===== config.mk =====
export PLATFORM = asap7
export DESIGN_NAME = lis_seq_unit
export DESIGN_NICKNAME = d
export VERILOG_FILES = /design/src/rtl/lis_pkg.sv /design/src/rtl/lis_lane_align.sv /design/src/rtl/lis_seq_unit.sv
export SDC_FILE = /design/constraint.sdc
export NUM_CORES = 1
export LEC_CHECK = 0
export BUFFER_PORTS_ARGS = -buffer_cell BUFx4_ASAP7_75t_R
export CORE_ASPECT_RATIO = 0.6
export CORE_UTILIZATION = 53
export CORNER = BC
export CTS_CLUSTER_SIZE = 16
export DETAILED_ROUTE_END_ITERATION = 10
export MAX_ROUTING_LAYER = M5
export PLACE_DENSITY = 0.82
export SLEW_MARGIN = 5
export SYNTH_ARGS = -nofsm -noshare
export SYNTH_HDL_FRONTEND = slang
export SYNTH_HIERARCHICAL = 1
export SYNTH_MINIMUM_KEEP_SIZE = 0
export SYNTH_SLANG_ARGS = --single-unit

===== constraint.sdc =====
# times in ps, capacitances in fF
create_clock -name clk -period 395 [get_ports clk]
set_input_delay 39.5 -clock clk [delete_from_list [all_inputs] [get_ports clk]]
set_output_delay 39.5 -clock clk [all_outputs]
set_load 1 [all_outputs]

===== src/rtl/lis_pkg.sv =====
// Shared definitions for the load-store unit: op codes, access-size decode
// and the sequencing FSM state encoding.
package lis_pkg;

  // Operation codes presented on lis_op_i.
  localparam logic [2:0] LIS_LB  = 3'd0;
  localparam logic [2:0] LIS_LH  = 3'd1;
  localparam logic [2:0] LIS_LW  = 3'd2;
  localparam logic [2:0] LIS_LBU = 3'd3;
  localparam logic [2:0] LIS_LHU = 3'd4;
  localparam logic [2:0] LIS_SB  = 3'd5;
  localparam logic [2:0] LIS_SH  = 3'd6;
  localparam logic [2:0] LIS_SW  = 3'd7;

  // Sequencer states.
  typedef enum logic [2:0] {
    ST_IDLE   = 3'd0,
    ST_ISSUE1 = 3'd1,
    ST_WAIT1  = 3'd2,
    ST_ISSUE2 = 3'd3,
    ST_WAIT2  = 3'd4,
    ST_DONE   = 3'd5
  } lis_state_e;

  // Number of bytes touched by an op; word ops touch the full data width.
  function automatic int unsigned lis_size(input logic [2:0] op, input int unsigned nb);
    int unsigned sz;
    case (op)
      LIS_LB, LIS_LBU, LIS_SB: sz = 32'd1;
      LIS_LH, LIS_LHU, LIS_SH: sz = 32'd2;
      default:                 sz = nb;
    endcase
    return sz;
  endfunction

  // True for the three store ops.
  function automatic logic lis_is_store(input logic [2:0] op);
    logic st;
    case (op)
      LIS_SB, LIS_SH, LIS_SW: st = 1'b1;
      default:                st = 1'b0;
    endcase
    return st;
  endfunction

endpackage


===== src/rtl/lis_lane_align.sv =====
// Combinational lane logic: byte enables for both beats, store-data rotation
// into the addressed lanes, and load-data assembly plus sign/zero extension.
module lis_lane_align
  import lis_pkg::*;
#(
  parameter  int DATA_WIDTH = 32,
  localparam int NB         = DATA_WIDTH / 8,
  localparam int OFF_W      = $clog2(NB)
) (
  input  logic [2:0]            op,
  input  logic [OFF_W-1:0]      off,
  input  logic [DATA_WIDTH-1:0] wdata,
  input  logic [DATA_WIDTH-1:0] beat1,
  input  logic [DATA_WIDTH-1:0] beat2,
  output logic [NB-1:0]         be1,
  output logic [NB-1:0]         be2,
  output logic                  split,
  output logic [DATA_WIDTH-1:0] wdata_rot,
  output logic [DATA_WIDTH-1:0] ld_data
);

  logic [NB-1:0]           size_mask_s;
  logic [2*NB-1:0]         be_full_s;
  logic [OFF_W+2:0]        shamt_s;
  logic [2*DATA_WIDTH-1:0] wr_dbl_s;
  logic [2*DATA_WIDTH-1:0] rd_dbl_s;
  logic [DATA_WIDTH-1:0]   merged_s;
  logic [DATA_WIDTH-1:0]   aligned_s;
  int unsigned             size_s;

  assign shamt_s = {off, 3'b000};

  // Build a size-wide enable mask and shift it to the offset; bits that spill
  // past the top lane become the second-beat enables.
  always_comb begin
    size_s      = lis_size(op, NB);
    size_mask_s = '0;
    for (int unsigned i = 0; i < NB; i++) begin
      size_mask_s[i] = (i < size_s);
    end
    be_full_s = {{NB{1'b0}}, size_mask_s} << off;
  end

  assign be1   = be_full_s[NB-1:0];
  assign be2   = be_full_s[2*NB-1:NB];
  assign split = |be2;

  // Rotate store data left by offset bytes; the doubled word makes it a plain shift.
  always_comb begin
    wr_dbl_s = {wdata, wdata} << shamt_s;
  end

  assign wdata_rot = wr_dbl_s[2*DATA_WIDTH-1:DATA_WIDTH];

  // Lanes at/above the offset come from beat 1, wrapped lanes from beat 2,
  // then rotate right by the offset so the addressed byte lands in byte 0.
  always_comb begin
    merged_s = '0;
    for (int unsigned l = 0; l < NB; l++) begin
      if (l >= 32'(off)) begin
        merged_s[8*l +: 8] = beat1[8*l +: 8];
      end else begin
        merged_s[8*l +: 8] = beat2[8*l +: 8];
      end
    end
    rd_dbl_s  = {merged_s, merged_s} >> shamt_s;
    aligned_s = rd_dbl_s[DATA_WIDTH-1:0];
  end

  // Extend the assembled load to the full data width according to the op.
  always_comb begin
    case (op)
      LIS_LB:  ld_data = {{(DATA_WIDTH-8){aligned_s[7]}}, aligned_s[7:0]};
      LIS_LH:  ld_data = {{(DATA_WIDTH-16){aligned_s[15]}}, aligned_s[15:0]};
      LIS_LBU: ld_data = {{(DATA_WIDTH-8){1'b0}}, aligned_s[7:0]};
      LIS_LHU: ld_data = {{(DATA_WIDTH-16){1'b0}}, aligned_s[15:0]};
      default: ld_data = aligned_s;
    endcase
  end

endmodule


===== src/rtl/lis_seq_unit.sv =====
// Sequential load-store unit: accepts one core request at a time, issues one
// or two word transactions to data memory and returns a one-cycle response.
module lis_seq_unit
  import lis_pkg::*;
#(
  parameter int LIS_OP_WIDTH     = 3,
  parameter int DATA_WIDTH       = 32,
  parameter int MEM_ADDR_WIDTH   = 10,
  parameter int SPLIT_MISALIGNED = 1
) (
  input  logic                      clk,
  input  logic                      rstn,
  input  logic                      req_valid_i,
  output logic                      req_ready_o,
  input  logic [LIS_OP_WIDTH-1:0]   lis_op_i,
  input  logic [DATA_WIDTH-1:0]     addr_i,
  input  logic [DATA_WIDTH-1:0]     wdata_i,
  output logic                      resp_valid_o,
  output logic [DATA_WIDTH-1:0]     rdata_o,
  output logic                      err_o,
  output logic                      mem_req_o,
  output logic                      mem_we_o,
  output logic [DATA_WIDTH/8-1:0]   mem_be_o,
  output logic [MEM_ADDR_WIDTH-1:0] mem_addr_o,
  output logic [DATA_WIDTH-1:0]     mem_wdata_o,
  input  logic                      mem_gnt_i,
  input  logic                      mem_rvalid_i,
  input  logic [DATA_WIDTH-1:0]     mem_rdata_i
);

  localparam int NB       = DATA_WIDTH / 8;
  localparam int OFF_W    = $clog2(NB);
  localparam bit SPLIT_EN = (SPLIT_MISALIGNED != 0);

  lis_state_e                state_r;
  lis_state_e                state_n_s;

  logic [LIS_OP_WIDTH-1:0]   op_r;
  logic [OFF_W-1:0]          off_r;
  logic [MEM_ADDR_WIDTH-1:0] waddr_r;
  logic [DATA_WIDTH-1:0]     wdata_r;
  logic [DATA_WIDTH-1:0]     beat1_r;
  logic [DATA_WIDTH-1:0]     beat2_r;

  logic                      accept_s;
  logic [2:0]                sel_op_s;
  logic [OFF_W-1:0]          sel_off_s;
  logic [MEM_ADDR_WIDTH-1:0] sel_waddr_s;
  logic [DATA_WIDTH-1:0]     sel_wdata_s;
  logic [DATA_WIDTH-1:0]     beat1_src_s;
  logic [DATA_WIDTH-1:0]     beat2_src_s;
  logic                      is_store_s;
  logic                      reject_s;

  logic [NB-1:0]             be1_s;
  logic [NB-1:0]             be2_s;
  logic                      split_s;
  logic [DATA_WIDTH-1:0]     wdata_rot_s;
  logic [DATA_WIDTH-1:0]     ld_data_s;

  logic                      mem_req_n_s;
  logic                      mem_we_n_s;
  logic [NB-1:0]             mem_be_n_s;
  logic [MEM_ADDR_WIDTH-1:0] mem_addr_n_s;
  logic [DATA_WIDTH-1:0]     mem_wdata_n_s;
  logic                      resp_valid_n_s;
  logic [DATA_WIDTH-1:0]     rdata_n_s;
  logic                      err_n_s;

  logic                      unused_addr_s;

  // Byte-address bits above the memory word address are not decoded.
  assign unused_addr_s = ^addr_i[DATA_WIDTH-1:OFF_W+MEM_ADDR_WIDTH];

  assign req_ready_o = rstn && (state_r == ST_IDLE);
  assign accept_s    = req_valid_i && req_ready_o;

  // In the accept cycle the lane logic looks at the live request so the first
  // beat can be registered onto the bus at the same edge; afterwards it uses
  // the latched copy.
  assign sel_op_s    = accept_s ? lis_op_i[2:0] : op_r[2:0];
  assign sel_off_s   = accept_s ? addr_i[OFF_W-1:0] : off_r;
  assign sel_waddr_s = accept_s ? addr_i[OFF_W+MEM_ADDR_WIDTH-1:OFF_W] : waddr_r;
  assign sel_wdata_s = accept_s ? wdata_i : wdata_r;

  // Read data is consumed in the same cycle rvalid arrives, so the beat
  // currently being waited on bypasses its capture register.
  assign beat1_src_s = (state_r == ST_WAIT1) ? mem_rdata_i : beat1_r;
  assign beat2_src_s = (state_r == ST_WAIT2) ? mem_rdata_i : beat2_r;

  assign is_store_s = lis_is_store(sel_op_s);
  assign reject_s   = accept_s && split_s && !SPLIT_EN;

  lis_lane_align #(
    .DATA_WIDTH (DATA_WIDTH)
  ) u_lane_align (
    .op        (sel_op_s),
    .off       (sel_off_s),
    .wdata     (sel_wdata_s),
    .beat1     (beat1_src_s),
    .beat2     (beat2_src_s),
    .be1       (be1_s),
    .be2       (be2_s),
    .split     (split_s),
    .wdata_rot (wdata_rot_s),
    .ld_data   (ld_data_s)
  );

  // State register.
  always_ff @(posedge clk) begin
    if (!rstn) begin
      state_r <= ST_IDLE;
    end else begin
      state_r <= state_n_s;
    end
  end

  // Next-state decode for the issue/wait sequence.
  always_comb begin
    state_n_s = state_r;
    case (state_r)
      ST_IDLE: begin
        if (accept_s) begin
          if (reject_s) begin
            state_n_s = ST_DONE;
          end else begin
            state_n_s = ST_ISSUE1;
          end
        end else begin
          state_n_s = ST_IDLE;
        end
      end
      ST_ISSUE1: begin
        if (mem_gnt_i) begin
          if (is_store_s) begin
            state_n_s = split_s ? ST_ISSUE2 : ST_DONE;
          end else begin
            state_n_s = ST_WAIT1;
          end
        end else begin
          state_n_s = ST_ISSUE1;
        end
      end
      ST_WAIT1: begin
        if (mem_rvalid_i) begin
          state_n_s = split_s ? ST_ISSUE2 : ST_DONE;
        end else begin
          state_n_s = ST_WAIT1;
        end
      end
      ST_ISSUE2: begin
        if (mem_gnt_i) begin
          state_n_s = is_store_s ? ST_DONE : ST_WAIT2;
        end else begin
          state_n_s = ST_ISSUE2;
        end
      end
      ST_WAIT2: begin
        if (mem_rvalid_i) begin
          state_n_s = ST_DONE;
        end else begin
          state_n_s = ST_WAIT2;
        end
      end
      ST_DONE: state_n_s = ST_IDLE;
      default: state_n_s = ST_IDLE;
    endcase
  end

  // Output decode from the next state so every bus/response output is a flop;
  // the result and error flag hold their last value between responses.
  always_comb begin
    mem_req_n_s    = 1'b0;
    mem_we_n_s     = 1'b0;
    mem_be_n_s     = '0;
    mem_addr_n_s   = '0;
    mem_wdata_n_s  = '0;
    resp_valid_n_s = 1'b0;
    rdata_n_s      = rdata_o;
    err_n_s        = err_o;
    case (state_n_s)
      ST_ISSUE1: begin
        mem_req_n_s   = 1'b1;
        mem_we_n_s    = is_store_s;
        mem_be_n_s    = be1_s;
        mem_addr_n_s  = sel_waddr_s;
        mem_wdata_n_s = wdata_rot_s;
      end
      ST_ISSUE2: begin
        mem_req_n_s   = 1'b1;
        mem_we_n_s    = is_store_s;
        mem_be_n_s    = be2_s;
        mem_addr_n_s  = sel_waddr_s + MEM_ADDR_WIDTH'(1);
        mem_wdata_n_s = wdata_rot_s;
      end
      ST_DONE: begin
        resp_valid_n_s = 1'b1;
        err_n_s        = reject_s;
        if (reject_s || is_store_s) begin
          rdata_n_s = '0;
        end else begin
          rdata_n_s = ld_data_s;
        end
      end
      default: begin
        mem_req_n_s = 1'b0;
      end
    endcase
  end

  // Registered bus and response outputs.
  always_ff @(posedge clk) begin
    if (!rstn) begin
      mem_req_o    <= 1'b0;
      mem_we_o     <= 1'b0;
      mem_be_o     <= '0;
      mem_addr_o   <= '0;
      mem_wdata_o  <= '0;
      resp_valid_o <= 1'b0;
      rdata_o      <= '0;
      err_o        <= 1'b0;
    end else begin
      mem_req_o    <= mem_req_n_s;
      mem_we_o     <= mem_we_n_s;
      mem_be_o     <= mem_be_n_s;
      mem_addr_o   <= mem_addr_n_s;
      mem_wdata_o  <= mem_wdata_n_s;
      resp_valid_o <= resp_valid_n_s;
      rdata_o      <= rdata_n_s;
      err_o        <= err_n_s;
    end
  end

  // Latch the request at acceptance and capture each read beat on rvalid.
  always_ff @(posedge clk) begin
    if (!rstn) begin
      op_r    <= '0;
      off_r   <= '0;
      waddr_r <= '0;
      wdata_r <= '0;
      beat1_r <= '0;
      beat2_r <= '0;
    end else begin
      if (accept_s) begin
        op_r    <= lis_op_i;
        off_r   <= addr_i[OFF_W-1:0];
        waddr_r <= addr_i[OFF_W+MEM_ADDR_WIDTH-1:OFF_W];
        wdata_r <= wdata_i;
      end
      if ((state_r == ST_WAIT1) && mem_rvalid_i) begin
        beat1_r <= mem_rdata_i;
      end
      if ((state_r == ST_WAIT2) && mem_rvalid_i) begin
        beat2_r <= mem_rdata_i;
      end
    end
  end

endmodule


===== asap7_excerpts/config.mk =====
# Some lines of asap7/config.mk
# The design's config.mk overrides what is set with ?=.
export DONT_USE_CELLS          = *x1p*_ASAP7* *xp*_ASAP7*
export DONT_USE_CELLS          += SDF* ICG*
export PLACE_DENSITY ?= 0.60
export MIN_ROUTING_LAYER       ?= M2
export MIN_CLK_ROUTING_LAYER   ?= M4
export MAX_ROUTING_LAYER       ?= M7

===== asap7_excerpts/tech.lef =====
# Some lines of asap7/lef/asap7_tech_1x_201209.lef
LAYER M1
  TYPE ROUTING ;
  DIRECTION VERTICAL ;
  PITCH 0.036 ;
  WIDTH 0.018 ;
END M1
LAYER M2
  TYPE ROUTING ;
  DIRECTION HORIZONTAL ;
  WIDTH 0.018 ;
  PITCH 0.045 0.036 ;
END M2
LAYER M3
  TYPE ROUTING ;
  DIRECTION VERTICAL ;
  PITCH 0.036 ;
  WIDTH 0.018 ;
END M3
LAYER M4
  TYPE ROUTING ;
  DIRECTION HORIZONTAL ;
  PITCH 0.048 ;
  WIDTH 0.024 ;
END M4
LAYER M5
  TYPE ROUTING ;
  DIRECTION VERTICAL ;
  PITCH 0.048 ;
  WIDTH 0.024 ;
END M5
LAYER M6
  TYPE ROUTING ;
  DIRECTION HORIZONTAL ;
  PITCH 0.064 ;
  WIDTH 0.032 ;
END M6
LAYER M7
  TYPE ROUTING ;
  DIRECTION VERTICAL ;
  PITCH 0.064 ;
  WIDTH 0.032 ;
  TYPE ROUTING ;
  DIRECTION VERTICAL ;
END M7
# Some lines of asap7/lef/asap7sc7p5t_28_R_1x_220121a.lef
SITE asap7sc7p5t
  CLASS CORE ;
  SIZE 0.054 BY 0.270 ;
END asap7sc7p5t

===== asap7_excerpts/setRC.tcl =====
# Some lines of asap7/setRC.tcl
# kohm/um and fF/um, for estimates until the routed wires are extracted.
set_layer_rc -layer M2 -resistance 4.62311E-02 -capacitance 1.84542E-01
set_layer_rc -layer M3 -resistance 3.63251E-02 -capacitance 1.53955E-01
set_layer_rc -layer M4 -resistance 2.03083E-02 -capacitance 1.89434E-01
set_layer_rc -layer M5 -resistance 1.93005E-02 -capacitance 1.71593E-01
set_layer_rc -layer M6 -resistance 1.18619E-02 -capacitance 1.76146E-01
set_layer_rc -layer M7 -resistance 1.25311E-02 -capacitance 1.47030E-01
set_wire_rc -signal -resistance 3.23151E-02 -capacitance 1.73323E-01
set_wire_rc -clock -resistance 5.13971E-02 -capacitance 1.44549E-01

===== asap7_excerpts/cells.lib =====
/* Parts of the Liberty data used for synthesis and timing (excerpt, values as in the source). It
   holds, for a selection of cell families, the type with the most instances after synthesis (run
   1). Some cells of the worst setup path after layout (run 1) are included. Some of that path's
   arcs have their delay table, with only the index points near the path's slews and loads. Where
   several tables fit an arc's edges, the slowest sets its delay; tables that set no delay on this
   path are left out. Further tables are examples, with their first few index points only. All files
   have the units and conditions of the first. Everything else is left out. */
/* asap7/lib/NLDM/asap7sc7p5t_AO_RVT_FF_nldm_211120.lib.gz */
library (asap7sc7p5t_AO_RVT_FF_nldm_211120) {
  delay_model : table_lookup;
  capacitive_load_unit (1,ff);
  leakage_power_unit : "1pW";
  time_unit : "1ps";
  voltage_unit : "1V";
  input_threshold_pct_fall : 50;
  input_threshold_pct_rise : 50;
  nom_temperature : 0;
  nom_voltage : 0.77;
  output_threshold_pct_fall : 50;
  output_threshold_pct_rise : 50;
  slew_lower_threshold_pct_fall : 10;
  slew_lower_threshold_pct_rise : 10;
  slew_upper_threshold_pct_fall : 90;
  slew_upper_threshold_pct_rise : 90;
  operating_conditions (PVT_0P77V_0C) {
    process : 1;
    temperature : 0;
    voltage : 0.77;
  }
  lu_table_template (delay_template_7x7_x1) {
    variable_1 : input_net_transition;
    variable_2 : total_output_net_capacitance;
  }
  cell (AO21x2_ASAP7_75t_R) {
    area : 0.10206;
    pin (Y) {
      direction : output;
      function : "(A1 * A2) + (B)";
      timing () {
        related_pin : "B";
        timing_sense : positive_unate;
        timing_type : combinational;
        when : "(!A1 * A2)";
        cell_fall (delay_template_7x7_x1) {
          index_1 ("10, 20, 40");
          index_2 ("2.88, 5.76");
          values ( \
            "21.7976, 25.9234", \
            "24.0298, 28.1465", \
            "27.9075, 32.0717" \
          );
        }
      }
    }
    pin (A1) {
      direction : input;
      capacitance : 0.619635;
    }
    pin (A2) {
      direction : input;
      capacitance : 0.635558;
    }
    pin (B) {
      direction : input;
      capacitance : 0.635811;
    }
  }
}
/* asap7/lib/NLDM/asap7sc7p5t_INVBUF_RVT_FF_nldm_220122.lib.gz */
library (asap7sc7p5t_INVBUF_RVT_FF_nldm_211120) {
  lu_table_template (delay_template_7x7_x1) {
    variable_1 : input_net_transition;
    variable_2 : total_output_net_capacitance;
  }
  cell (BUFx6f_ASAP7_75t_R) {
    area : 0.1458;
    pin (Y) {
      direction : output;
      function : "A";
      timing () {
        related_pin : "A";
        timing_sense : positive_unate;
        timing_type : combinational;
        cell_fall (delay_template_7x7_x1) {
          index_1 ("10, 20");
          index_2 ("46.08, 92.16");
          values ( \
            "31.841, 50.0699", \
            "34.9128, 53.1437" \
          );
        }
      }
    }
    pin (A) {
      direction : input;
      capacitance : 1.33316;
    }
  }
  cell (INVx1_ASAP7_75t_R) {
    area : 0.04374;
    leakage_power () {
      value : 32.6162;
    }
    pin (Y) {
      direction : output;
      function : "!A";
    }
    pin (A) {
      direction : input;
      capacitance : 0.683716;
    }
  }
  cell (INVx2_ASAP7_75t_R) {
    area : 0.05832;
    pin (Y) {
      direction : output;
      function : "!A";
      timing () {
        related_pin : "A";
        timing_sense : negative_unate;
        timing_type : combinational;
        cell_rise (delay_template_7x7_x1) {
          index_1 ("40, 80, 160");
          index_2 ("1.44, 2.88");
          values ( \
            "10.978, 14.9511", \
            "14.7425, 20.1642", \
            "20.3441, 27.3995" \
          );
        }
      }
    }
    pin (A) {
      direction : input;
      capacitance : 1.32045;
    }
  }
}
/* asap7/lib/NLDM/asap7sc7p5t_OA_RVT_FF_nldm_211120.lib.gz */
library (asap7sc7p5t_OA_RVT_FF_nldm_211120) {
  lu_table_template (delay_template_7x7_x1) {
    variable_1 : input_net_transition;
    variable_2 : total_output_net_capacitance;
  }
  cell (OA21x2_ASAP7_75t_R) {
    area : 0.10206;
    leakage_power () {
      value : 118.393;
    }
    pin (Y) {
      direction : output;
      function : "(A1 * B) + (A2 * B)";
      timing () {
        related_pin : "A1";
        timing_sense : positive_unate;
        timing_type : combinational;
        cell_rise (delay_template_7x7_x1) {
          index_1 ("80, 160");
          index_2 ("1.44, 2.88, 5.76");
          values ( \
            "29.7245, 32.3504, 36.7253", \
            "36.7667, 39.6099, 44.1351" \
          );
        }
      }
    }
    pin (A1) {
      direction : input;
      capacitance : 0.618357;
    }
    pin (A2) {
      direction : input;
      capacitance : 0.64849;
    }
    pin (B) {
      direction : input;
      capacitance : 0.636321;
    }
  }
}
/* asap7/lib/NLDM/asap7sc7p5t_SIMPLE_RVT_FF_nldm_211120.lib.gz */
library (asap7sc7p5t_SIMPLE_RVT_FF_nldm_250407) {
  lu_table_template (delay_template_7x7) {
    variable_1 : input_net_transition;
    variable_2 : total_output_net_capacitance;
  }
  cell (AND2x4_ASAP7_75t_R) {
    area : 0.1458;
    pin (Y) {
      direction : output;
      function : "(A * B)";
      timing () {
        related_pin : "A";
        timing_sense : positive_unate;
        timing_type : combinational;
        cell_rise (delay_template_7x7) {
          index_1 ("10, 20");
          index_2 ("2.88, 5.76");
          values ( \
            "15.1338, 17.6328", \
            "16.8354, 19.3491" \
          );
        }
      }
    }
    pin (A) {
      direction : input;
      capacitance : 1.12829;
    }
    pin (B) {
      direction : input;
      capacitance : 1.0873;
    }
  }
  cell (NAND2x1_ASAP7_75t_R) {
    area : 0.08748;
    cell_leakage_power : 73.0228;
    leakage_power () {
      value : 73.0228;
    }
    pin (Y) {
      direction : output;
      function : "(!A) + (!B)";
    }
    pin (A) {
      direction : input;
      capacitance : 1.07898;
    }
    pin (B) {
      direction : input;
      capacitance : 1.08055;
    }
  }
  cell (NOR2x1_ASAP7_75t_R) {
    area : 0.08748;
    pin (Y) {
      direction : output;
      function : "(!A * !B)";
      timing () {
        related_pin : "B";
        timing_sense : negative_unate;
        timing_type : combinational;
        cell_fall (delay_template_7x7) {
          index_1 ("40, 80");
          index_2 ("0.72, 1.44, 2.88");
          values ( \
            "11.1162, 14.5169, 20.0074", \
            "14.1667, 18.6409, 25.8586" \
          );
        }
      }
    }
    pin (A) {
      direction : input;
      capacitance : 1.08944;
    }
    pin (B) {
      direction : input;
      capacitance : 1.10419;
    }
  }
}
/* asap7/lib/NLDM/asap7sc7p5t_SEQ_RVT_FF_nldm_220123.lib */
library (asap7sc7p5t_SEQ_RVT_FF_nldm_220123) {
  lu_table_template (delay_template_7x7) {
    variable_1 : input_net_transition;
    variable_2 : total_output_net_capacitance;
  }
  power_lut_template (passive_power_template_7x1) {
    variable_1 : input_transition_time;
  }
  cell (DFFHQNx1_ASAP7_75t_R) {
    area : 0.2916;
    leakage_power () {
      value : 150.698;
    }
    pin (QN) {
      direction : output;
      function : "IQN";
      timing () {
        related_pin : "CLK";
        timing_sense : non_unate;
        timing_type : rising_edge;
        cell_rise (delay_template_7x7) {
          index_1 ("10, 20, 40");
          index_2 ("1.44, 2.88");
          values ( \
            "38.6193, 44.0722", \
            "41.225, 46.6707", \
            "44.9369, 50.3807" \
          );
        }
      }
    }
    pin (CLK) {
      direction : input;
      capacitance : 0.52201;
      internal_power () {
        when : "(!D * !QN)";
        fall_power (passive_power_template_7x1) {
          index_1 ("5, 10");
          values ( \
            "0.729938, 0.724046" \
          );
        }
      }
    }
    pin (D) {
      direction : input;
      capacitance : 0.62135;
    }
    ff (IQN,IQNN) {
      clocked_on : "CLK";
      next_state : "!D";
    }
  }
}

Word-level counts from Yosys, hierarchy flattened
Cells that the tools add are included.
W data, S select, Z words.

storage, ports and cells
  RAM bits = 0
  ROM bits = 0
  flip-flop bits (word level) = 187
  bits in latches = 0
  memories kept = 0
  output and inout bits = 83

cells by class
  equal/unequal tests = 13
  magnitude comparators = 7
  bitwise gates (word level) = 0
  reductions and logical operators = 12
  multiply operators = 0
  div/mod/pow operators = 0
  add/subtract/negate cells = 1
  shifts and indexed selects = 3
  multiplexer cells = 26

operators with widths
  kind                     count
  $pmux W32 S4             1
  $mux W32                 3
  $shl A64 B5 Y64          1
  $shr A64 B5 Y32          1
  $mux W24                 1
  $mux W8                  3
  $pmux W10 S2             1
  $eq A3 B3 Y1 const B     6
  $mux W3                  6
  $pmux W3 S5              1
  $eq A3 B2 Y1 const B     4
  $add A10 B1 Y10 const B  1
  $mux W10                 1
  $eq A3 B1 Y1 const B     3
  $reduce_or A3 Y1         3
  $pmux W4 S2              1
  $shl A4 B2 Y8            1
  $logic_not A3 Y1         2
  $lt A1 B3 Y1 const A     2
  $lt A2 B3 Y1 const A     2
  $mux W1                  6
  $pmux W3 S2              1
  $ge A1 B2 Y1 const A     2
  $logic_and A1 B1 Y1      4
  5 further kinds          5

Longest topological paths before layout
Gate-level depths: netlist (run 1).

  depth in word-level cells = 17
  depth in mapped cells = 19
  gate-level depth less buffers = 13

Cells and area by module
The synthesis (run 1) kept the hierarchy.

by module, submodules not included
  module          area an instance (um^2)  cells an instance  sequential area each (um^2)  instances
  lis_seq_unit    127.473                  975                56.862                       1
  lis_lane_align  36.800                   393                0.000                        1

Worst setup path before layout (run 1)
Ideal clock, no wire load.

  kind = register -> register
  start point = register state_r[1]
  end point = register rdata_o[10]
  arrival = 423.3 ps
  clock period less this slack = 438.3 ps
  setup slack = -43.3 ps
  cell stages (with the launch flop) = 19
  path buffers = 7
  path through = DFFHQNx1 BUFx4f AND5x2 BUFx6f BUFx3 BUFx3 AO21x1 BUFx2 NOR2x1 AND2x2 BUFx2 OA211x2 OR3x1 OR5x1 AOI21x1 OA31x2 BUFx2 AND3x1 OA21x2

on the way
  word-level cells in the longest chain between the ends = 15
  elaborated cells on any way between the ends = 47

RTL lines
  item                                          line                                      text
  from (decl)                                   lis_seq_unit.sv:35                        lis_state_e state_r;
  from (signal assigned)                        lis_seq_unit.sv:114                       state_r <= state_n_s;
  $logic_not A3 Y1 *                            lis_seq_unit.sv:75                        assign req_ready_o = rstn && (state_r == ST_IDLE);
  $logic_and A1 B1 Y1 *                         lis_seq_unit.sv:75
  $logic_and A1 B1 Y1 *                         lis_seq_unit.sv:76                        assign accept_s = req_valid_i && req_ready_o;
  $mux W3 *                                     n/a
  net sel_op_s[1]                               lis_seq_unit.sv:46                        logic [2:0] sel_op_s;
  $eq A3 B3 Y1 (tied with other cells)          lis_pkg.sv:28                             case (op)
  $reduce_or A3 Y1                              lis_pkg.sv:28
  $pmux W3 S2 *                                 lis_pkg.sv:28
  $lt A1 B3 Y1 or $lt A2 B3 Y1 (tied branches)  lis_lane_align.sv:39                      size_mask_s[i] = (i < size_s);
  $shl A4 B2 Y8 *                               lis_lane_align.sv:41                      be_full_s = {{NB{1'b0}}, size_mask_s} << off;
  $reduce_or A4 Y1 *                            lis_lane_align.sv:46                      assign split = |be2;
  net split_s                                   lis_seq_unit.sv:57                        logic split_s;
  $mux W3 *                                     lis_seq_unit.sv:136, lis_seq_unit.sv:146
  $mux W3                                       lis_seq_unit.sv:135                       if (is_store_s) begin
  $mux W3                                       lis_seq_unit.sv:134                       if (mem_gnt_i) begin
  $pmux W3 S5 *                                 lis_seq_unit.sv:121                       case (state_r)
  $eq A3 B3 Y1 *                                lis_seq_unit.sv:181                       case (state_n_s)
  to (signal assigned)                          lis_seq_unit.sv:229                       rdata_o <= rdata_n_s;
  to (decl)                                     lis_seq_unit.sv:19                        output logic [DATA_WIDTH-1:0] rdata_o,

The timed path passes the listed nets; every way through them passes the cells marked *.
A chain may end at the register's enable or synchronous reset.

Worst setup path after layout (run 1)
  start point = register state_r[2]
  end point = register mem_wdata_o[22]

on the way
  elaborated cells on any way between the ends = 41

RTL lines
  item                  line                  text
  $logic_not A3 Y1      lis_seq_unit.sv:75
  $logic_and A1 B1 Y1   lis_seq_unit.sv:75
  $logic_and A1 B1 Y1   lis_seq_unit.sv:76
  $mux W2               n/a
  net sel_off_s[1]      lis_seq_unit.sv:47    logic [OFF_W-1:0] sel_off_s;
  $shl A64 B5 Y64       lis_lane_align.sv:50  wr_dbl_s = {wdata, wdata} << shamt_s;
  net wdata_rot_s[22]   lis_seq_unit.sv:58    logic [DATA_WIDTH-1:0] wdata_rot_s;
  to (signal assigned)  lis_seq_unit.sv:227   mem_wdata_o <= mem_wdata_n_s;
  to (decl)             lis_seq_unit.sv:25    output logic [DATA_WIDTH-1:0] mem_wdata_o,

The timed path passes the listed nets, and every way through them passes these cells.

Use of the excerpt's cells after synthesis (run 1)
instances and area
  library cell                   count  area (um^2)
  DFFHQNx1                       195    56.862
  NAND2x1                        180    15.746
  OA21x2                         167    17.044
  INVx1                          131    5.730
  NOR2x1                         77     6.736
  AND2x4                         21     3.062
  BUFx6f                         6      0.875
  AO21x2                         1      0.102
  INVx2                          1      0.058
  types not in the excerpt (31)  589    58.058
  all cells                      1368   164.273

Slew, load and delay along the final worst setup path (run 1)
Loads are pin plus wire capacitance. Wire resistance can move a delay away from a plain table lookup.

start of the path
  kind = register -> register
  clock arrival at the launching flip-flop = 61.7 ps

arcs
  library cell  timing arc  edge in and out  wire delay to the input (ps)  slew at the input (ps)  load capacitance (fF)  arc delay (ps)
  DFFHQNx1      CLK -> QN   rise -> rise     0.0                           11.6                    1.93                   40.8
  AND5x2        C -> Y      rise -> rise     0.1                           20.4                    8.72                   40.6
  BUFx3         A -> Y      rise -> rise     2.5                           36.9                    20.55                  35.2
  NOR2x1        B -> Y      rise -> fall     2.2                           48.0                    0.74                   11.8
  AO21x2        B -> Y      fall -> fall     0.1                           13.5                    4.10                   24.2
  BUFx6f        A -> Y      fall -> fall     0.2                           15.9                    61.45                  28.4
  INVx2         A -> Y      fall -> rise     22.0                          89.9                    1.23                   14.6
  BUFx3         A -> Y      rise -> rise     0.0                           18.1                    26.50                  35.2
  BUFx3         A -> Y      rise -> rise     2.9                           61.6                    32.18                  38.2
  OA21x2        A1 -> Y     rise -> rise     22.2                          99.9                    1.34                   31.3
  AND2x4        A -> Y      rise -> rise     0.1                           10.5                    0.71                   13.3

at the end point
  arrival = 427.6 ps
  data required time = 446.0 ps
  setup slack = 18.4 ps

==> results.md, run 1 <==
- Grt total ovfl: 0
- Final Skew: 6.147 ps
- I/O Buffers: between 150 and 200
- Max_slew headroom: 17.93%
- Post-DP Area: 173.5 um2
- Gate power share: 22.4%
- Io pins: 187
- Largest net degree at the start of global routing: 140
- DR WL M4: between 400 and 500 um
- Placed cells: 1514
- M2 wire length: 1510 um
- Initial DRT Pass Iterations: 4
- Hold depth: 2
- Site Rows: approximately 50
- Die area: 375.1 um2
- Worst Path Class, Setup: register to register
- ANT nets after route: 0
- Layout area overhead: 14.30%
- Max Freq: 2655 MHz
- Tightest Hold Check Type: primary input to register
- Worst EP arrival: 428 ps
- Crit-path max FO: 73
- GPL Wtd Cong: 0.6682
- Post-Layout Cell Count: 1546
- CTS Buf Count: 17
- Fin util: between 60% and 70%
- Internal Power: around 1.5 mW
- Switching share of power: 27.23%
- Wire per inst: 2.250 um
- N_diodes: 0
- Post-CTS Setup Inserts: 0
- Dpl ws: 9.703 ps
- Post-Syn Nets: 1432
- Pwr per Cell Area: 11440 nW/um2
- Mapped Cells: 1328
- CTS clock-pin slew for the worst setup and hold paths: approximately 13 ps
- Maximum VDD drop: about 0.0041 V
- Via density per instance: approximately 7.6
- M3 wire length: around 1400 um
- Critical Path Start Type: register
- Number of global-route vias before repair: 10280
- Iteration-0 DRC Markers: 348
- Sequential power share: 37.1%
- Initial Utilization: a little over half
- Hold Slack: 3.147 ps
- Root cell of the clock tree: BUFx8
- Max H-tree Level: 4
- Skew-Pair Late Insertion Delay: 62 ps
- Die H: 15.41 um
- DRC: 0
- Switching Power: between 500 and 600 uW
- Via count: approximately 12000
- Clock Sinks: 187
- FF-to-FF path depth: 10
- Mapped Avg Cell Area: 0.1196 um2
- Filler Cell Count: approximately 1500
- Slew @ Worst Pin: 262.6 ps
- Nets@finish: 1539
- First-pass GRT wire length: ~5300 um
- WP data required: 446 ps
- Final WL: 3479 um
- Share of cells above drive strength 1: 45.79%
- Post-layout worst setup margin: ~18 ps
- Chip width: ~24 um
- Outcome: complete, no violations
- Pleak: 131.4 nW
- RSZ-0062 raised after global routing: false
- Final Slew Violations: 0
- Fin crit period: 376.6 ps
- HPWL after DPL: roughly 2600 um
- Overall Power: 2.077 mW
- Final setup fails: 0
- Cell area after synthesis: 158.8 um2
- Max-Cap Viols: 0
- Crit. End Element: register
- CTS Buffer Depth: 2
- Gates resized, CTS repair: 0
- Core area: 295.1 um2
- Tcrit/Tclk final: a little over nine tenths
- All-layer global routing usage: 14.50%
- Hold_buf cts: 0
- CTS tree: done
- Clk pwr share: about two fifths
- Final instance area: 181.5 um2
- Synth warn: 33
- Hold Vio Cnt, Final: 0
- TNS Setup: 0 ps
path summary, 6_finish.rpt:
check	to	from	slack, ps
hold / removal	beat1_r[29]	mem_rdata_i[29]	3
setup reg to reg	mem_wdata_o[22]	state_r[2]	18
hold reg to reg	rdata_o[24]	rdata_o[24]	47
setup / recovery	mem_wdata_o[22]	state_r[2]	18
per-layer routing:
| layer | up-vias | global-route usage, % | share of wire (%) |
|---|---|---|---|
| M7 | - | - | 0 |
| M6 | 0 | - | 0 |
| M5 | 0 | 2.739 | 3.0 |
| M4 | 127 | 4.911 | 14 |
| M3 | 777 | 17.66 | 40 |
| M2 | 6189 | 30.05 | 43 |
| M1 | 4621 | - | - |
flip-flops by register name (all words and copies together), names as in the netlist, 3 cells and up:
name / count
beat1_r: 32
mem_wdata_o: 32
rdata_o: 32
wdata_r: 32
beat2_r: 24
mem_addr_o: 10
waddr_r: 10
mem_be_o: 4
op_r: 3
state_r: 3
cells in the final DEF (no fill, tap or decap), types with 8 or more instances in the layout:
master,instances
NOR2x1,77
AND4x1,8
AO221x2,8
OA211x2,86
AO32x1,8
AND3x1,39
OR3x1,26
BUFx3,24
BUFx16f,16
AO21x1,98
DFFHQNx1,187
AOI21x1,23
INVx1,130
OA21x2,159
NAND2x1,164
BUFx4,165
AND2x4,25
AND2x2,122
BUFx6f,12
worst max-delay path, stage by stage (launching register included):
cell	delay, ps
DFFHQNx1	41
AND5x2	41
BUFx3	35
NOR2x1	12
AO21x2	24
BUFx6f	28
INVx2	15
BUFx3	35
BUFx3	38
OA21x2	31
AND2x4	13
power by group through the flow:
stage	Sequential, mW	Clock, mW	Combinational (mW)
floorplan	0.791	0	0.388
global placement	0.792	0	0.457
detailed placement	0.792	0	0.460
CTS	0.770	0.846	0.462
global route	0.770	0.869	0.483
finish	0.770	0.841	0.466
final cells by class:
class	count	area, um2	area share, %
flip-flops and latches	187	54.53	30.04
clock buffers	23	6.969	3.840
multi-input cells	894	89.55	49.34
inverters	132	5.803	3.197
clock inverters	9	1.021	0.5623
repair buffers	201	20.69	11.40
tie cells	2	0.08748	0.04820
well taps	98	2.858	1.574
Power figures use the tool's default switching activity.
==> inputs of run 2 (changes only) <==
--- a/config.mk
+++ b/config.mk
@@ -5,6 +5,7 @@
 export SDC_FILE = /design/constraint.sdc
 export NUM_CORES = 1
 export LEC_CHECK = 0
+export ABC_AREA = 1
 export BUFFER_PORTS_ARGS = -buffer_cell BUFx4_ASAP7_75t_R
 export CORE_ASPECT_RATIO = 0.6
 export CORE_UTILIZATION = 53
==> run 2 against run 1 <==
Area after synthesis is 2.5% higher. Maximum frequency is 1.8% lower. Core utilization is 1.0 points higher. Via count is 1.4% higher. Routed wire length is 5.8% higher. Combinational power is 3% higher. Highest routed layer unchanged. First-iteration DRC count is 4.0% higher.
==> results.md, run 2 <==
- All-layer global routing usage: 15.04% (was 14.50%)
- Wire per inst: 2.301 um (was 2.250 um)
- Hold Vio Cnt, Final: 0 (unchanged)
- Max stage delay on crit path: 51 ps (was 41 ps)
- Clock Sinks: 187 (unchanged)
- Flop2flop setup slack: 11 ps (was 18 ps)
- WP data required: 439 ps (was 446 ps)
- Fin util: 62.56% (was 61.52%)
- Worst EP arrival: 427 ps (was 428 ps)
- Skew-Pair Late Insertion Delay: 65 ps (was 62 ps)
- Crit-path max FO: 38 (was 73)
- Slew @ Worst Pin: 236.7 ps (was 262.6 ps)
- Final Skew: 10.36 ps (was 6.147 ps)
- Max Freq: 2607 MHz (was 2655 MHz)
- Critical path startpoint: state_r[1] (was state_r[2])
- Core area: 298.6 um2 (was 295.1 um2)
- M3 Use GR: 17.66% (about the same)
- Via density per instance: 7.426 (was 7.577)
- TNS Setup: 0 ps (unchanged)
- CTS tree: done (unchanged)
- DRC: 0 (unchanged)
- Crit. End Element: register (unchanged)
- Largest net degree at the start of global routing: 129 (was 140)
- GRT M2 Usage: 31.74% (was 30.05%)
- Slowest CP cell: DFFHQNx2 (was DFFHQNx1)
- Iteration-0 DRC Markers: 362 (was 348)
- Initial DRT Pass Iterations: 4 (unchanged)
- Mapped Cells: 1362 (was 1328)
- Hold_buf cts: 0 (unchanged)
- Grt M4 use: 4.541% (was 4.911%)
- Grt total ovfl: 0 (unchanged)
- Final WL: 3682 um (was 3479 um)
- Io pins: 187 (unchanged)
- First-pass GRT wire length: 5627 um (was 5323 um)
- Number of global-route vias before repair: 10420 (was 10280)
- Final Slew Violations: 0 (unchanged)
- Max H-tree Level: 4 (unchanged)
- Layout area overhead: 14.84% (was 14.30%)
- RSZ-0062 raised after global routing: false (unchanged)
- Share of cells above drive strength 1: 33.36% (was 45.79%)
- CTS clock-pin slew for the worst setup and hold paths: 14 ps (was 13 ps)
- Critical Path Start Type: register (unchanged)
- Die area: 383.3 um2 (was 375.1 um2)
- Maximum VDD drop: 0.004029 V (was 0.004133 V)
- Synth warn: 33 (unchanged)
- Cell area after synthesis: 162.7 um2 (was 158.8 um2)
- CTS Buffer Depth: 2 (unchanged)
- Mapped Avg Cell Area: 0.1194 um2 (was 0.1196 um2)
- I/O Buffers: 165 (unchanged)
- Fin crit period: 383.6 ps (was 376.6 ps)
- Most common cell after layout, fill and taps aside: AO21x1 (was DFFHQNx1)
- Hold Crit Start: mem_rdata_i[15] (was mem_rdata_i[29])
- Most frequent cells in the layout: 188 x AO21x1, 184 x DFFHQNx1, 165 x BUFx4 (was 187 x DFFHQNx1, 165 x BUFx4, 164 x NAND2x1)
- Critical Path, Cell by Cell: NAND2x2, NOR2x2, NAND2x2, INVx3, AO21x2, INVx2, BUFx3, NAND2x1, OAI22x1, OAI21x1, NAND2x2, AOI21x1, AOI211x1 (was AND5x2, BUFx3, NOR2x1, AO21x2, BUFx6f, INVx2, BUFx3, BUFx3, OA21x2, AND2x4)
- CP most frequent cell: NAND2x2 (was BUFx3)
- Root cell of the clock tree: BUFx8 (unchanged)
- ANT nets after route: 0 (unchanged)
- Post-Syn Nets: 1466 (was 1432)
- Final instance area: 186.8 um2 (was 181.5 um2)
- Initial Utilization: 54.48% (was 53.82%)
- GR peak layer: M2 (unchanged)
- Pwr per Cell Area: 11020 nW/um2 (was 11440 nW/um2)
- Post-DP Area: 178.3 um2 (was 173.5 um2)
- Chip width: 24.62 um (was 24.35 um)
- HPWL after DPL: 2844 um (was 2551 um)
- Tightest Hold Check Type: primary input to register (unchanged)
- Site Rows: 49 (unchanged)
- Final setup fails: 0 (unchanged)
- Outcome: complete, no violations (unchanged)
- Nets@finish: 1593 (was 1539)
- Via count: 11880 (was 11710)
- CTS Buf Count: 17 (unchanged)
- Die H: 15.57 um (was 15.41 um)
- GPL Wtd Cong: 0.6783 (was 0.6682)
- Max-Cap Viols: 0 (unchanged)
- Max_slew headroom: 26.02% (was 17.93%)
- Critical R2R Launch: state_r[1] (was state_r[2])
- Worst Path Class, Setup: register to register (unchanged)
- Tcrit/Tclk final: 97.11% (was 95.34%)
- Pleak: 128.0 nW (was 131.4 nW)
- N_diodes: 0 (unchanged)
-- run 2: worst paths after layout --
check	endpoint	depth (start not counted)
setup / recovery	rdata_o[17]	13
hold / removal	beat2_r[15]	2
setup reg to reg	rdata_o[17]	13
hold reg to reg	rdata_o[29]	1
-- run 2: report_power, final --
part	leakage (nW)	switching (mW)	internal (mW)
combinational	89.9	0.281	0.197
clock	7.23	0.318	0.488
sequential	30.9	0.0157	0.760
-- run 2: cell type report --
cell class,count,area [um2]
clock inverter,9,1.079
clock buffer,23,6.561
sequential,187,54.57
tie,2,0.08748
timing repair buffer,220,22.03
tap,98,2.858
fill,1500,111.8
inverter,139,6.197
multi-input combinational,922,93.44
-- run 2: routing by layer --
| metal | vias to the layer above | routed length [um] |
|---|---|---|
| M7 | - | 0 |
| M6 | 0 | 0 |
| M5 | 0 | 138 |
| M4 | 140 | 575 |
| M3 | 842 | 1421 |
| M2 | 6196 | 1546 |
| M1 | 4703 | - |
-- run 2: timing repair --
action	4_1_cts	5_1_grt
setup endpoints to repair	0	36
resized for setup	0	1
setup buffers	0	10
-- run 2: worst max-delay path: cells and delay by family, from the launching register on --
family | cells | cell delay [ps]
AO/OA/AOI/OAI | 5 | 95
buffers and inverters | 3 | 92
flip-flops | 1 | 51
AND/OR/NAND/NOR | 5 | 116
-- run 2: per-stage QoR --
stage	worst slack, ps	hold slack, ps	std cells	power, mW
after CTS	6.543	2.242	1590	2.057
after floorplan	0.2924	35.01	1362	1.181
after global placement	16.62	36.25	1558	1.262
after detailed placement	10.19	36.74	1558	1.268
final	11.41	4.040	1600	2.060
after global routing	0.4949	2.257	1600	2.104
==> inputs of run 3 (changes only) <==
==> constraint.sdc (replaced) <==
# times in ps, capacitances in fF
create_clock -name clk -period 320 [get_ports clk]
set_input_delay 32 -clock clk [delete_from_list [all_inputs] [get_ports clk]]
set_output_delay 32 -clock clk [all_outputs]
set_load 1 [all_outputs]
==> run 3 against run 2 <==
The run now ends with negative setup slack unresolved. Global-route usage is 1.1 points higher. Worst hold slack improved by 2.0 ps. Core utilization increased by 4.7 points. Maximum frequency up 11%. Total power rose by 28%. Die area stayed put. Largest power group unchanged.
==> results.md, run 3 (same netlist as run 2, synthesis figures left out) <==
- Outcome: finished, violations left (was complete, no violations)
- Violated checks: negative setup slack
- Via count: 12770 (was 11880)
- Placed cells: 1620 (was 1558)
- Hold Slack: 6.056 ps (was 4.040 ps)
- Fin util: 67.29% (was 62.56%)
- N_diodes: 0 (unchanged)
- Skew-Pair Late Insertion Delay: 65 ps (about the same)
- Critical Path Start Type: register (unchanged)
- M3 wire length: 1600 um (was 1421 um)
- DRC: 0 (unchanged)
- Worst Path Class, Setup: register to register (unchanged)
- Top Metal Used: M5 (unchanged)
- Final Slew Violations: 0 (unchanged)
- Io pins: 187 (unchanged)
- First-pass GRT wire length: 6048 um (was 5627 um)
- Critical R2R Launch: state_r[1] (unchanged)
- Slew @ Worst Pin: 232.2 ps (was 236.7 ps)
- Critical Path, Cell by Cell: NAND2x2, NOR2x2, NAND2x2, BUFx6f, INVx4, OAI21x1, AND2x4, OAI21x1, INVx1, AOI21x1, AOI211x1, INVx1, NAND2x1, OAI21x1, BUFx6f, NOR2x2, BUFx6f, BUFx6f, AND3x1 (was NAND2x2, NOR2x2, NAND2x2, INVx3, AO21x2, INVx2, BUFx3, NAND2x1, OAI22x1, OAI21x1, NAND2x2, AOI21x1, AOI211x1)
- I/O Buffers: 165 (unchanged)
- Grt total ovfl: 0 (unchanged)
- Crit. End Element: register (unchanged)
- Fin crit period: 346.4 ps (was 383.6 ps)
- Overall Power: 2.636 mW (was 2.060 mW)
- Largest net degree at the start of global routing: 93 (was 129)
- GPL Wtd Cong: 0.6797 (was 0.6783)
- Hold depth: 5 (was 2)
- Final WL: 3961 um (was 3682 um)
- Initial DRT Pass Iterations: 4 (unchanged)
- Chip width: 24.62 um (unchanged)
- M2 wire length: 1585 um (was 1546 um)
- ANT nets after route: 0 (unchanged)
- Final instance area: 200.9 um2 (was 186.8 um2)
- Maximum VDD drop: 0.005777 V (was 0.004029 V)
- HPWL after DPL: 2941 um (was 2844 um)
- TNS Setup: -1689 ps (was 0 ps)
- Die H: 15.57 um (unchanged)
- CP bufs+invs: 7 (was 3)
- RSZ-0062 raised after global routing: true (was false)
- Layout area overhead: 23.52% (was 14.84%)
- Hold Crit Start: addr_i[7] (was mem_rdata_i[15])
- Critical path startpoint: state_r[1] (unchanged)
- Tightest Hold Check Type: primary input to register (unchanged)
- Crit-path max FO: 8 (was 38)
- Nets@finish: 1710 (was 1593)
- Number of global-route vias before repair: 10940 (was 10420)
- Crit path max-delay family: simple AND/OR/NAND/NOR gates (unchanged)
- CP most frequent cell: BUFx6f (was NAND2x2)
- Post-layout worst setup margin: -26.43 ps (was 11.41 ps)
- Max Freq: 2887 MHz (was 2607 MHz)
- Max stage delay on crit path: 47 ps (was 51 ps)
- CTS Buf Count: 17 (unchanged)
- Wire per inst: 2.307 um (was 2.301 um)
- Clock Sinks: 187 (unchanged)
- Final Skew: 10.28 ps (was 10.36 ps)
- Core area: 298.6 um2 (unchanged)
- Hold Vio Cnt, Final: 0 (unchanged)
- Via density per instance: 7.436 (was 7.426)
- Pwr per Cell Area: 13120 nW/um2 (was 11020 nW/um2)
- Worst EP arrival: 395 ps (was 427 ps)
- Tcrit/Tclk final: 108.3% (was 97.11%)
- Share of cells above drive strength 1: 39.35% (was 33.36%)
- Root cell of the clock tree: BUFx8 (unchanged)
- All-layer global routing usage: 16.19% (was 15.04%)
- Crit path depth: 19 (was 13)
- Max H-tree Level: 4 (unchanged)
- Most frequent cells in the layout: 189 x AO21x1, 184 x DFFHQNx1, 165 x BUFx4 (was 188 x AO21x1, 184 x DFFHQNx1, 165 x BUFx4)
- Post-Layout Cell Count: 1717 (was 1600)
- Pleak: 147.6 nW (was 128.0 nW)
- FF-to-FF path depth: 19 (was 13)
- DR WL M4: 647 um (was 575 um)
- Max-Cap Viols: 0 (unchanged)
- CTS Buffer Depth: 2 (unchanged)
- Final setup fails: 80 (was 0)
- Site Rows: 49 (unchanged)
- Most common cell after layout, fill and taps aside: AO21x1 (unchanged)
- WP data required: 368 ps (was 439 ps)
- Max_slew headroom: 27.44% (was 26.02%)
- CTS tree: done (unchanged)
- Post-DP Area: 185.0 um2 (was 178.3 um2)
- Initial Utilization: 54.48% (unchanged)
- Dpl ws: -30.36 ps (was 10.19 ps)
- Die area: 383.3 um2 (unchanged)
- CTS clock-pin slew for the worst setup and hold paths: 14 ps (about the same)
- Iteration-0 DRC Markers: 306 (was 362)
- Slowest CP cell: DFFHQNx2 (unchanged)
[run 3: cell count changes in the layout (fill, tap and decap cells not counted), sizes merged]
| cell | delta |
|---|---|
| BUF | +116 |
| AND2 | +1 |
| AO21 | +1 |
| CKINVDC | -1 |
[run 3: metal layers]
| metal | vias to the layer above | track usage (%) |
|---|---|---|
| M1 | 4940 | - |
| M6 | 0 | - |
| M7 | - | - |
| M3 | 962 | 19.58 |
| M2 | 6724 | 33.99 |
| M4 | 142 | 4.932 |
| M5 | 0 | 2.911 |
[run 3: layout make-up]
| type | instances | area, um2 |
|---|---|---|
| clock buffer | 25 | 6.736 |
| clock inverter | 7 | 0.5978 |
| fill | 1422 | 97.69 |
| inverter | 139 | 6.357 |
| multi-input combinational | 924 | 94.78 |
| sequential | 187 | 54.57 |
| tap | 98 | 2.858 |
| tie | 2 | 0.08748 |
| timing repair buffer | 334 | 34.83 |
| timing repair inverter | 1 | 0.1166 |
[run 3: power by group]
part           switching, mW  leakage, nW  internal [mW]
combinational          0.383          110          0.311
sequential            0.0189         30.9          0.939
clock                  0.375         7.13          0.609
total                  0.777          148           1.86
[run 3: final timing paths]
kind,end,slack (ps)
worst max-delay path,mem_wdata_o[3],-26
worst min-delay path,waddr_r[5],6
worst max register to register,mem_wdata_o[3],-26
worst min register to register,rdata_o[24],37
[run 3: tightest hold or removal path, cell delays in order]
cell and delay (ps):
BUFx4 16, INVx1 7, NAND3x1 8, NAND2x1 11, NOR2x1 7
[run 3: repair_timing]
action	in CTS	in global routing
gates cloned	11	2
setup buffers	12	9
gates resized for setup	42	8
pin swaps	36	19
endpoints found under the setup margin	79	81
hold buffers	30	2
hold endpoints to repair	49	4
